[src/rtl/kv_cache_controller.sv]
// rtl/kv_cache_controller.sv - key-value front-end with a direct-mapped write-through cache
// Optional hit/miss counters are enabled by defining KV_CACHE_STATS_EN.
module kv_cache_controller #(
    parameter int WIDTH       = 32,
    parameter int VALUE_SIZE  = 32,
    parameter int CACHE_LINES = 16,
    parameter int EXT_LATENCY = 1
) (
    input  logic                  clk,
    input  logic                  reset,
    input  logic                  req_valid,
    output logic                  req_ready,
    input  logic [1:0]            req_op,
    input  logic [WIDTH-1:0]      req_key,
    input  logic [VALUE_SIZE-1:0] req_value,
    output logic                  resp_valid,
    input  logic                  resp_ready,
    output logic [VALUE_SIZE-1:0] resp_value,
    output logic                  resp_hit,
    output logic                  resp_success,
    output logic [1:0]            ext_operation,
    output logic [WIDTH-1:0]      ext_key,
    output logic [VALUE_SIZE-1:0] ext_value_in,
    input  logic [VALUE_SIZE-1:0] ext_value_out,
    input  logic                  ext_hit,
    input  logic                  ext_success,
    output logic [31:0]           hit_count,
    output logic [31:0]           miss_count
);
    localparam int IDX_W = $clog2(CACHE_LINES);
    localparam logic [15:0] LAT_INIT = 16'(EXT_LATENCY);
    localparam logic [1:0] OP_LOOKUP = 2'b00;
    localparam logic [1:0] OP_INSERT = 2'b01;
    localparam logic [1:0] OP_DELETE = 2'b10;
    localparam logic [1:0] OP_NOP    = 2'b11;

    typedef enum logic [2:0] {S_IDLE, S_CHECK, S_EXT_ISSUE, S_EXT_WAIT, S_RESP} state_t;
    state_t state, next_state;

    logic [1:0]            op_q;
    logic [WIDTH-1:0]      key_q;
    logic [VALUE_SIZE-1:0] value_q;
    logic [15:0]           wait_cnt;
    logic [CACHE_LINES-1:0] line_valid;
    logic [WIDTH-1:0]      line_key   [CACHE_LINES];
    logic [VALUE_SIZE-1:0] line_value [CACHE_LINES];

    logic [IDX_W-1:0]      idx;
    logic                  tag_hit;
    logic                  wait_done;
    logic                  fill_en;
    logic [VALUE_SIZE-1:0] fill_value;

    assign idx        = key_q[IDX_W-1:0];
    assign tag_hit    = line_valid[idx] && (line_key[idx] == key_q);
    assign wait_done  = (wait_cnt == 16'd1);
    // Lookups that hit externally and successful inserts both (re)write the line.
    assign fill_en    = (state == S_EXT_WAIT) && wait_done &&
                        (((op_q == OP_LOOKUP) && ext_hit) || ((op_q == OP_INSERT) && ext_success));
    assign fill_value = (op_q == OP_LOOKUP) ? ext_value_out : value_q;
    assign ext_key      = key_q;
    assign ext_value_in = value_q;

    always_ff @(posedge clk or posedge reset) begin
        if (reset) state <= S_IDLE;
        else       state <= next_state;
    end

    always_comb begin
        next_state = state;
        case (state)
            S_IDLE:      if (req_valid) next_state = S_CHECK;
            S_CHECK:     if ((op_q == OP_NOP) || ((op_q == OP_LOOKUP) && tag_hit))
                             next_state = S_RESP;
                         else
                             next_state = S_EXT_ISSUE;
            S_EXT_ISSUE: next_state = S_EXT_WAIT;
            S_EXT_WAIT:  if (wait_done) next_state = S_RESP;
            S_RESP:      if (resp_ready) next_state = S_IDLE;
            default:     next_state = S_IDLE;
        endcase
    end

    always_comb begin
        req_ready     = (state == S_IDLE) && !reset;
        resp_valid    = (state == S_RESP);
        ext_operation = (state == S_EXT_ISSUE) ? op_q : OP_NOP;
    end

    always_ff @(posedge clk or posedge reset) begin
        if (reset) begin
            op_q         <= OP_NOP;
            key_q        <= '0;
            value_q      <= '0;
            wait_cnt     <= '0;
            line_valid   <= '0;
            resp_value   <= '0;
            resp_hit     <= 1'b0;
            resp_success <= 1'b0;
        end else begin
            if ((state == S_IDLE) && req_valid) begin
                op_q    <= req_op;
                key_q   <= req_key;
                value_q <= req_value;
            end
            if (state == S_CHECK) begin
                if ((op_q == OP_DELETE) && tag_hit) line_valid[idx] <= 1'b0;
                resp_hit     <= (op_q == OP_LOOKUP);
                resp_value   <= (op_q == OP_LOOKUP) ? line_value[idx] : '0;
                resp_success <= 1'b0;
            end
            if (state == S_EXT_ISSUE) wait_cnt <= LAT_INIT;
            if (state == S_EXT_WAIT) begin
                wait_cnt <= wait_cnt - 16'd1;
                if (wait_done) begin
                    resp_hit     <= (op_q == OP_LOOKUP) && ext_hit;
                    resp_value   <= ((op_q == OP_LOOKUP) && ext_hit) ? ext_value_out : '0;
                    resp_success <= (op_q != OP_LOOKUP) && ext_success;
                end
            end
            if (fill_en) line_valid[idx] <= 1'b1;
        end
    end

    always_ff @(posedge clk) begin
        if (fill_en) begin
            line_key[idx]   <= key_q;
            line_value[idx] <= fill_value;
        end
    end

`ifdef KV_CACHE_STATS_EN
    logic [31:0] hit_q, miss_q;

    always_ff @(posedge clk or posedge reset) begin
        if (reset) begin
            hit_q  <= '0;
            miss_q <= '0;
        end else if ((state == S_CHECK) && (op_q == OP_LOOKUP)) begin
            if (tag_hit && (hit_q != 32'hFFFF_FFFF))   hit_q  <= hit_q + 32'd1;
            if (!tag_hit && (miss_q != 32'hFFFF_FFFF)) miss_q <= miss_q + 32'd1;
        end
    end

    assign hit_count  = hit_q;
    assign miss_count = miss_q;
`else
    assign hit_count  = 32'd0;
    assign miss_count = 32'd0;
`endif

endmodule

[config.mk]
export PLATFORM = asap7
export DESIGN_NAME = kv_cache_controller
export DESIGN_NICKNAME = d
export VERILOG_FILES = /design/src/rtl/kv_cache_controller.sv
export SDC_FILE = /design/constraint.sdc
export NUM_CORES = 1
export LEC_CHECK = 0
export BUFFER_PORTS_ARGS = -buffer_cell BUFx2_ASAP7_75t_R
export CAP_MARGIN = 5
export CORE_MARGIN = 1
export CORE_UTILIZATION = 40
export CORNER = BC
export CTS_CLUSTER_SIZE = 16
export DETAILED_ROUTE_END_ITERATION = 16
export PLACE_DENSITY = 0.62
export RECOVER_POWER = 25
export SYNTH_ARGS = -nofsm -noshare
export SYNTH_HDL_FRONTEND = slang
export SYNTH_SLANG_ARGS = --single-unit
[constraint.sdc]
# times in ps, capacitances in fF
create_clock -name clk -period 430 [get_ports clk]
set_clock_uncertainty 5 [all_clocks]
set_input_delay 21.5 -clock clk [delete_from_list [all_inputs] [get_ports clk]]
set_output_delay 21.5 -clock clk [all_outputs]
set_load 1 [all_outputs]
==> out/results.tsv, run 1 <==
metric	value	unit
status	finished clean	
Slew Limit Fails	0	
Synth Flop Type	DFFHQNx1	
Hold WC Path Type	in2reg	
Final Hold Fails	0	
routed length on M4	2.28	mm
TritonCTS clock tree	done	
ratio of cells with drive above 1 in the final layout	44.0	%
wire length per cell	2.93	microns
sequential area share after synthesis	43.1	%
Ports	270	
H-tree Lvls	3	
Final min period	430	ps
dpl hpwl	13.0	mm
wl on M2	8.75	mm
f_max	2.33	GHz
Fill cells	9666	
Cell Area, Synth	811	sq um
die width	47.0	microns
critical path class	reg2reg	
Port Buffers	205	
setup ws final	0.237	ps
WP data required	488	ps
Final Cycle Share	99.9	%
total setup buffers inserted after CTS	0	
Detail Route Antenna Nets	0	
Diodes inserted	0	
drt drc	0	
Setup Viol. Count Final	0	
core area	2020	sq um
RSZ-0062 raised after global routing	false	
Worst Path Arrival	488	ps
Synth Area per Inst	0.128	sq um
Sink Count	1159	
crit end category	register	
largest net degree at the start of global routing	111	
Buffers & Inverters on Critical Path	6	
Detailed Route Iter0 Violations	1400	
LEAKAGE	0.636	uW
total iterations of the first detailed-routing run	5	
CP dominant cell by count	BUFx6f	
GPL Wtd Cong	0.568	
unique cell type count in the Yosys netlist	38	
Slew headroom	13.1	%
Longest Clk Path Bufs	3	
startpoint types	register	
Final Util	44.8	%
Worst-Skew Late Latency	80	ps
via count of the first global-routing pass	51900	
Max Cap Viol	0	
peak supply drop	0.00720	V
GRT Residual Overflow	0	
Post-Route WL	21.7	mm
vias per cell	8.07	
row count	166	
CP max stage delay	48	ps
CP Cell Sequence	BUFx6f > BUFx6f > BUFx6f > BUFx6f > BUFx6f > NAND2x1 > OA211x2 > OR3x1 > AND3x1 > OA21x2 > AO221x1 > BUFx2	
Initial Utilization	40.2	%
Place WS	29.5	ps
total CTS buffers	82	
Worst-path clk slew	13	ps
Die Span Y	47.0	microns
Slowest cell on crit path	DFFASRHQNx1	
clock tree root driver cell	BUFx16f	
yosys warns	1	
largest delay contributor family on the critical path	buffers and inverters	
FFs w/ async S/R, synth	11.6	%
PwrDens	19700	nW/um^2
crit-path max FO	98	
Area Growth Syn to Fin	11.3	%
FF+latch count, synth	1159	
M3 WL	10.3	mm
vias	60000	
# nets final	7081	
first-pass GRT wire length	31.4	mm
setup TNS	0	ps
die area	2210	sq um
Cells after Synth	6357	
GRT Resource Usage Total	11.4	%
pin slew with the least headroom to its limit	278	ps
[cell usage after synthesis, drive strengths merged (6+ instances only)]
master / instances / area (sq um)
NOR2: 48 / 4.20
NAND2: 1257 / 110
AOI211: 9 / 1.57
AO32: 17 / 1.98
AND3: 153 / 13.4
NAND3: 6 / 0.962
AND2: 77 / 6.74
XNOR2: 11 / 1.76
AOI21: 21 / 2.45
OAI22: 10 / 1.46
DFFASRHQN: 135 / 51.2
OA21: 1117 / 114
OAI21: 41 / 4.78
OR4: 28 / 2.86
OA22: 6 / 0.875
INV: 558 / 24.4
OR5: 28 / 3.27
AND4: 15 / 1.53
OA211: 435 / 50.7
OA33: 10 / 1.46
OR2: 308 / 26.9
BUF: 636 / 47.1
AO33: 11 / 1.60
OR3: 177 / 15.5
AO21: 169 / 14.8
AO221: 36 / 5.25
DFFHQN: 1024 / 299
[where the power goes]
| part | total [uW] | switching, uW | internal, uW | leakage (uW) |
|---|---|---|---|---|
| sequential | 5640 | 410 | 5230 | 0.159 |
| clock | 4180 | 1560 | 2620 | 0.0394 |
| combinational | 7950 | 4240 | 3720 | 0.437 |
[sequential cells by signal (all words and copies together), names as in the netlist]
name,flops
op_q,2
resp_value,32
wait_cnt,16
state,3
line_valid,16
line_key,512
line_value,512
ext_value_in,32
resp_success,1
resp_hit,1
ext_key,32
[worst paths after layout]
path / from / end / slack, ps / cells past startpoint
worst max-delay path: ext_key[1] / resp_value[24] / 0.2 / 12
worst min-delay path: req_key[26] / ext_key[26] / 15 / 7
worst max register to register: ext_key[1] / resp_value[24] / 0.2 / 12
worst min register to register: line_key[7][1] / line_key[7][1] / 28 / 1
max in group asynchronous: reset / ext_key[9] / 232 / 8
min in group asynchronous: reset / wait_cnt[8] / 35 / 7
[through the flow]
| step | hold slack [ps] | instances | instance area [sq um] | power [uW] |
|---|---|---|---|---|
| CTS | 0.0223 | 7427 | 904 | 17700 |
| global route | 8.86 | 7427 | 903 | 18200 |
| floorplan | 21.4 | 6554 | 820 | 12200 |
| global placement | 28.0 | 6735 | 822 | 13300 |
| detailed placement | 27.9 | 6735 | 822 | 13300 |
| finish | 14.7 | 7427 | 903 | 17800 |
[kinds of logic after synthesis]
kind of cell	count (synthesis)	synth area share [%]
xor gates and xnor gates	11	0.217
buffers and inverters	1194	8.81
other	2	0.0108
and+or+nand+nor	2104	23.0
AOI/OAI and AO/OA	1887	24.9
DFF	1159	43.1
[worst reg2reg max path: cells and delay by family, from the launching register on]
kind / cells / stage delay, ps
simple gates: 3 / 133
buf+inv: 6 / 170
compound gates: 3 / 58
flops: 1 / 48
[layout by cell type, fill, tap and decap left out, types with 6 or more instances in the layout]
cell,instances
NAND2x1,1256
OA21x2,1117
DFFHQNx1,1024
BUFx2,831
INVx1,554
OA211x2,435
OR2x2,300
OR3x1,177
AO21x1,169
AND3x1,149
DFFASRHQNx1,135
TIEHIx1,135
BUFx3,95
AND2x2,77
BUFx6f,77
BUFx24,75
TIELOx1,64
NOR2x1,48
OAI21x1,41
AO221x1,36
OR4x1,28
OR5x1,27
AOI21x1,21
AO32x1,17
AND4x1,15
XNOR2x2,11
AO33x2,11
OAI22x1,10
OA33x2,10
AOI211x1,9
BUFx16f,9
OR2x4,8
NAND3x1,6
OA22x2,6
[layout make-up]
class / count / area, sq um / area share (%)
flip-flops and latches: 1159 / 350 / 38.7
repair buffers: 975 / 78.1 / 8.65
tie cells: 199 / 8.70 / 0.964
well taps: 416 / 12.1 / 1.34
inverters: 558 / 24.5 / 2.72
multi-input cells: 4002 / 390 / 43.2
clock buffers: 112 / 37.7 / 4.18
clock inverters: 6 / 1.78 / 0.197
[metal layers]
layer | vias to the layer above | share of wire [%] | GRT usage (%)
M7 | - | 0 | 0
M6 | 0 | 0.014 | 0
M5 | 2 | 1.7 | 1.38
M4 | 334 | 10 | 2.40
M3 | 3789 | 48 | 23.1
M2 | 33800 | 40 | 28.6
M1 | 22000 | - | -
[timing repair]
| action | CTS | global route |
|---|---|---|
| endpoints found under the hold margin | 396 | 0 |
| endpoints found under the setup margin | 0 | 6 |
| resized for setup | 0 | 1 |
| hold buffers | 574 | 0 |
(Power assumes the default switching activity.)
==> run 2: changes to the inputs <==
--- a/config.mk
+++ b/config.mk
@@ -5,6 +5,7 @@
 export SDC_FILE = /design/constraint.sdc
 export NUM_CORES = 1
 export LEC_CHECK = 0
+export ABC_AREA = 1
 export BUFFER_PORTS_ARGS = -buffer_cell BUFx2_ASAP7_75t_R
 export CAP_MARGIN = 5
 export CORE_MARGIN = 1
@@ -12,7 +13,7 @@
 export CORNER = BC
 export CTS_CLUSTER_SIZE = 16
 export DETAILED_ROUTE_END_ITERATION = 16
-export PLACE_DENSITY = 0.62
+export PLACE_DENSITY = 0.64
 export RECOVER_POWER = 25
 export SYNTH_ARGS = -nofsm -noshare
 export SYNTH_HDL_FRONTEND = slang
==> constraint.sdc (replaced) <==
# times in ps, capacitances in fF
create_clock -name clk -period 340 [get_ports clk]
set_clock_uncertainty 5 [all_clocks]
set_input_delay 17 -clock clk [delete_from_list [all_inputs] [get_ports clk]]
set_output_delay 17 -clock clk [all_outputs]
set_load 1 [all_outputs]
==> run 2 against run 1 <==
The run now ends with slew limit, setup timing unresolved. Maximum frequency increased by 21%. Core utilization grew 0.87 points. Area after synthesis up 0.68%. Wire length down 7.5%. Worst hold slack lost 1.3 ps. Largest cell class unchanged. Highest routed layer is now M7.
==> out/results.tsv, run 2 <==
metric	value	unit
setup ws final	-15.1	ps
clock tree root driver cell	BUFx16f	
placed instance count	6628	
Synth Flop Type	DFFHQNx1	
Hold WC Path Type	in2reg	
Die Span Y	47.2	microns
GRT Resource Usage Total	10.5	%
total CTS buffers	82	
Synth Area per Inst	0.134	sq um
Non-Filler Instances	7316	
FF+latch count, synth	1159	
vias	57600	
core area	2040	sq um
Worst-path clk slew	12	ps
Cell Area, Synth	817	sq um
Diodes inserted	0	
Reg-to-Reg End	line_valid[15]	
row count	167	
status	complete, but fails checks	
Synth area leaders	DFFHQNx1 (37%), NAND2x1 (13%), OA21x2 (12%)	
Hold Crit Endpoint	resp_value[25]	
Final Hold Fails	0	
Design Area, Final	930	sq um
TritonCTS clock tree	done	
setup TNS	-223	ps
total iterations of the first detailed-routing run	4	
hold slack	13.5	ps
Worst Path Arrival	409	ps
crit-path max FO	17	
largest registers	line_key x512, line_value x512	
hold path start	ext_value_out[25]	
PwrDens	25400	nW/um^2
pin slew with the least headroom to its limit	429	ps
Setup Viol. Count Final	23	
Detailed Route Iter0 Violations	1089	
Commonest cells post-synth	NAND2x1 (1171), DFFHQNx1 (1024), OA21x2 (991)	
Worst R2R Path Depth	17	
Worst-Skew Late Latency	80	ps
Port Buffers	205	
Slew Limit Fails	60	
wire length per cell	2.75	microns
most common cell after layout, fill and taps aside	NAND2x1	
Final min period	355	ps
die area	2230	sq um
critical path class	reg2reg	
dpl hpwl	12.4	mm
vias per cell	7.87	
RSZ-0062 raised after global routing	true	
Pwr Total	23600	uW
Post-Route WL	20.1	mm
Cells after Synth	6092	
Slew headroom	-34.2	%
Max Cap Viol	0	
ratio of cells with drive above 1 in the final layout	35.2	%
most frequent cells in the layout	NAND2x1 (1146), DFFHQNx1 (1024), OA21x2 (991)	
crit end category	register	
post-synth top area share	36.6	%
post-synth top area cell	DFFHQNx1	
startpoint types	register	
drt drc	0	
Cells on Worst Hold Path	7	
FFs w/ async S/R, synth	11.6	%
first-pass GRT wire length	29.6	mm
Sink Count	1159	
reg-to-reg slack, setup	-15	ps
GRT Residual Overflow	0	
Detail Route Antenna Nets	0	
Initial Utilization	40.1	%
Area Growth Syn to Fin	13.8	%
Longest Clk Path Bufs	3	
GPL Wtd Cong	0.557	
peak supply drop	0.00882	V
violations in the final reports	slew limit, setup timing	
unique cell type count in the Yosys netlist	43	
most common cell in the netlist	NAND2x1	
Reg-to-Reg Start	ext_key[2]	
largest net degree at the start of global routing	82	
Final Cycle Share	104	%
LEAKAGE	0.626	uW
sequential area share after synthesis	42.8	%
Ports	270	
die width	47.2	microns
yosys warns	1	
Post-DP Area	843	sq um
f_max	2.82	GHz
H-tree Lvls	3	
via count of the first global-routing pass	51700	
WP data required	394	ps
# nets final	6963	
-- run 2: kinds of logic after synthesis --
family	Yosys count	share of synthesized area, %
AOI/OAI and AO/OA	1998	27.4
and+or+nand+nor	1952	21.2
DFF	1159	42.8
buffers and inverters	930	7.56
xor gates and xnor gates	51	1.00
other	2	0.0107
-- run 2: area by class of cell --
cell class / instances / area, sq um
Tap cell: 418 / 12.2
Clock buffer: 117 / 37.7
Timing Repair Buffer: 1045 / 94.3
Multi-Input combinational cell: 4001 / 408
Clock inverter: 6 / 1.79
Fill cell: 9401 / 1110
Sequential cell: 1159 / 350
Inverter: 370 / 16.8
Timing Repair inverter: 1 / 0.117
Tie cell: 199 / 8.70
-- run 2: timing repair --
action                                 4_1_cts  5_1_grt
resized for setup                           28       44
setup endpoints to repair                   25       83
pin swaps                                    4       31
endpoints found under the hold margin      455        0
hold buffers                               526        0
setup buffers                               14       15
cloned                                       4        6
-- run 2: per-stage QoR --
step | utilization [%] | setup WS [ps]
3_3_place_gp | 41.4 | -2.08
4_1_cts | 45.4 | -16.0
6_report | 45.7 | -15.1
3_5_place_dp | 41.4 | -1.60
2_1_floorplan | - | 33.3
5_1_grt | 45.7 | -24.2
-- run 2: how the worst max path moves through the flow --
stage	start	end
2_1_floorplan	ext_key[1]	line_valid[10]
3_3_place_gp	ext_key[0]	line_valid[5]
3_5_place_dp	ext_key[0]	line_valid[6]
4_1_cts	ext_key[0]	line_valid[2]
5_1_grt	ext_key[0]	line_valid[6]
6_report	ext_key[2]	line_valid[15]
-- run 2: power by group --
group          total (uW)  switching (uW)  internal [uW]  leakage [uW]
registers            6680             476           6200         0.143
logic               11700            6550           5120         0.444
clock network        5260            1970           3290        0.0393
total               23600            9000          14600         0.626
-- run 2: routing by layer --
metal / track usage [%] / vias to the layer above / routed length [microns] / part of all wire [%]
M1: - / 21300 / - / -
M2: 25.3 / 32800 / 7870 / 39
M3: 22.7 / 3056 / 10300 / 51
M4: 1.50 / 408 / 1530 / 7.6
M5: 1.56 / 3 / 439 / 2.2
M6: 0 / 3 / 8 / 0.040
M7: 0 / - / 1 / 0.0050
-- run 2: critical path, cell delays in order (launching register included) --
cell,delay [ps]
DFFASRHQNx1,60
INVx4,14
NAND2x2,21
BUFx24,31
AOI21x1,17
NOR2x1,13
INVx1,9
OAI21x1,8
NAND2x1,14
INVx1,9
NAND2x1,11
NOR2x1,10
NAND2x1,15
NOR2x1,13
NAND2x2,16
BUFx6f,20
NOR3x1,12
OAI21x1,11
==> run 3: changes to the inputs <==
==> constraint.sdc (replaced) <==
# times in ps, capacitances in fF
create_clock -name clk -period 340 [get_ports clk]
set_clock_uncertainty 5 [all_clocks]
set_input_delay 34 -clock clk [delete_from_list [all_inputs] [get_ports clk]]
set_output_delay 34 -clock clk [all_outputs]
set_load 1 [all_outputs]
==> run 3 against run 2 <==
The run still ends with slew limit, setup timing unresolved. Power grew 1.4%. Sequential cell count did not move. Critical path depth down 1. Setup slack better by 0.36 ps. Via count down 1.5%. Maximum frequency up 0.10%. Combinational power hardly changed. Largest power group unchanged. Clock power rose by 1%. Non-clock buffer count decreased by 92. Count of clock-buffer cells in the layout rose by 2.
==> out/results.tsv, run 3 (synthesis gave the netlist of run 2 again) <==
metric	value	unit
status	complete, but fails checks	
violations in the final reports	slew limit, setup timing	
Ports	270	
LEAKAGE	0.631	uW
setup TNS	-404	ps
Post-DP Area	843	sq um
via count of the first global-routing pass	51200	
PwrDens	25800	nW/um^2
Slew headroom	-10.9	%
Worst-path clk slew	12	ps
Area Growth Syn to Fin	13.5	%
Worst-Skew Late Latency	81	ps
wl on M2	7.78	mm
die width	47.2	microns
GRT Resource Usage Total	10.4	%
drt drc	0	
Pwr Total	23900	uW
vias per cell	7.85	
Design Area, Final	927	sq um
top routing layer used	M7	
most common cell after layout, fill and taps aside	NAND2x1	
Sink Count	1159	
vias	56700	
row count	167	
GPL Wtd Cong	0.565	
Final Util	45.6	%
clock tree root driver cell	BUFx16f	
setup ws final	-14.8	ps
routed length on M4	1.54	mm
total CTS buffers	82	
RSZ-0062 raised after global routing	true	
crit end category	register	
H-tree Lvls	3	
WP data required	395	ps
Post-Route WL	19.8	mm
Detailed Route Iter0 Violations	1023	
largest net degree at the start of global routing	82	
M3 WL	10.1	mm
Final Hold Fails	0	
Detail Route Antenna Nets	0	
Longest Clk Path Bufs	3	
crit-path max FO	23	
Slew Limit Fails	34	
f_max	2.82	GHz
peak supply drop	0.00897	V
Diodes inserted	0	
critical path class	reg2reg	
total iterations of the first detailed-routing run	6	
Final Cycle Share	104	%
Final min period	355	ps
ratio of cells with drive above 1 in the final layout	34.3	%
dpl hpwl	12.3	mm
Max Cap Viol	0	
# nets final	6870	
Die Span Y	47.2	microns
Hold WC Path Type	in2reg	
GRT Residual Overflow	0	
pin slew with the least headroom to its limit	355	ps
Initial Utilization	40.1	%
largest registers	line_key x512, line_value x512	
Port Buffers	205	
startpoint types	register	
TritonCTS clock tree	done	
first-pass GRT wire length	29.3	mm
die area	2230	sq um
Setup Viol. Count Final	57	
Worst Path Arrival	410	ps
core area	2040	sq um
most frequent cells in the layout	NAND2x1 (1145), DFFHQNx1 (1024), OA21x2 (991)	
wire length per cell	2.74	microns
[run 3: changes by cell type in the layout (fill, tap and decap cells not counted), sizes merged]
cell,delta
BUF,-90
INV,-2
CKINVDC,-3
[run 3: worst max-delay path, cell delays in order (launching register included)]
cell	delay [ps]
DFFASRHQNx1	48
BUFx10	25
BUFx6f	30
NOR2x1	15
OAI21x1	9
AOI21x1	11
NOR2x1	14
NAND2x1	15
XOR2x2	23
NAND2x1	10
NOR2x1	13
NAND2x1	14
NOR2x1	13
NAND2x2	15
BUFx6f	19
NOR3x1	12
OAI21x1	12
[run 3: through the flow]
stage / hold slack, ps / setup slack, ps / instances
2_1_floorplan: 26.7 / 33.3 / 6289
3_3_place_gp: 27.6 / -0.148 / 6624
3_5_place_dp: 28.1 / -1.01 / 6624
4_1_cts: 0.0153 / -0.361 / 7146
5_1_grt: 7.55 / -24.1 / 7221
6_report: 10.9 / -14.8 / 7221
[run 3: power by group]
part           total, uW  internal [uW]  switching (uW)
Clock               5320           3380            1940
Combinational      11900           5360            6590
Sequential          6670           6200             467
[run 3: layer usage]
metal | vias up | global-route usage (%)
M7 | - | 0
M6 | 2 | 0
M5 | 2 | 1.45
M4 | 392 | 1.74
M3 | 2855 | 22.3
M2 | 32300 | 24.8
M1 | 21200 | -
[run 3: worst paths after layout]
check	from	slack (ps)	cells after the start	endpoint
max	ext_key[0]	-15	16	line_valid[15]
min	req_key[29]	11	6	ext_key[29]
max reg2reg	ext_key[0]	-15	16	line_valid[15]
min reg2reg	line_key[3][3]	29	1	line_key[3][3]
max in group asynchronous	reset	155	6	resp_value[15]
min in group asynchronous	reset	39	6	wait_cnt[8]
[run 3: final cells by class]
class	instances	area, sq um
fill	9481	1110
sequential	1159	350
inverter	370	16.7
tie	199	8.70
multi-input combinational	4001	408
tap	418	12.2
clock buffer	119	39.0
clock inverter	2	0.700
timing repair buffer	953	92.3
[run 3: timing repair]
item | in CTS | in global routing
setup buffers | 9 | 70
pin swaps | 3 | 52
setup endpoints to repair | 14 | 126
endpoints found under the hold margin | 149 | 0
gates resized for setup | 13 | 117
cloned | 4 | 6
hold buffers | 388 | 0
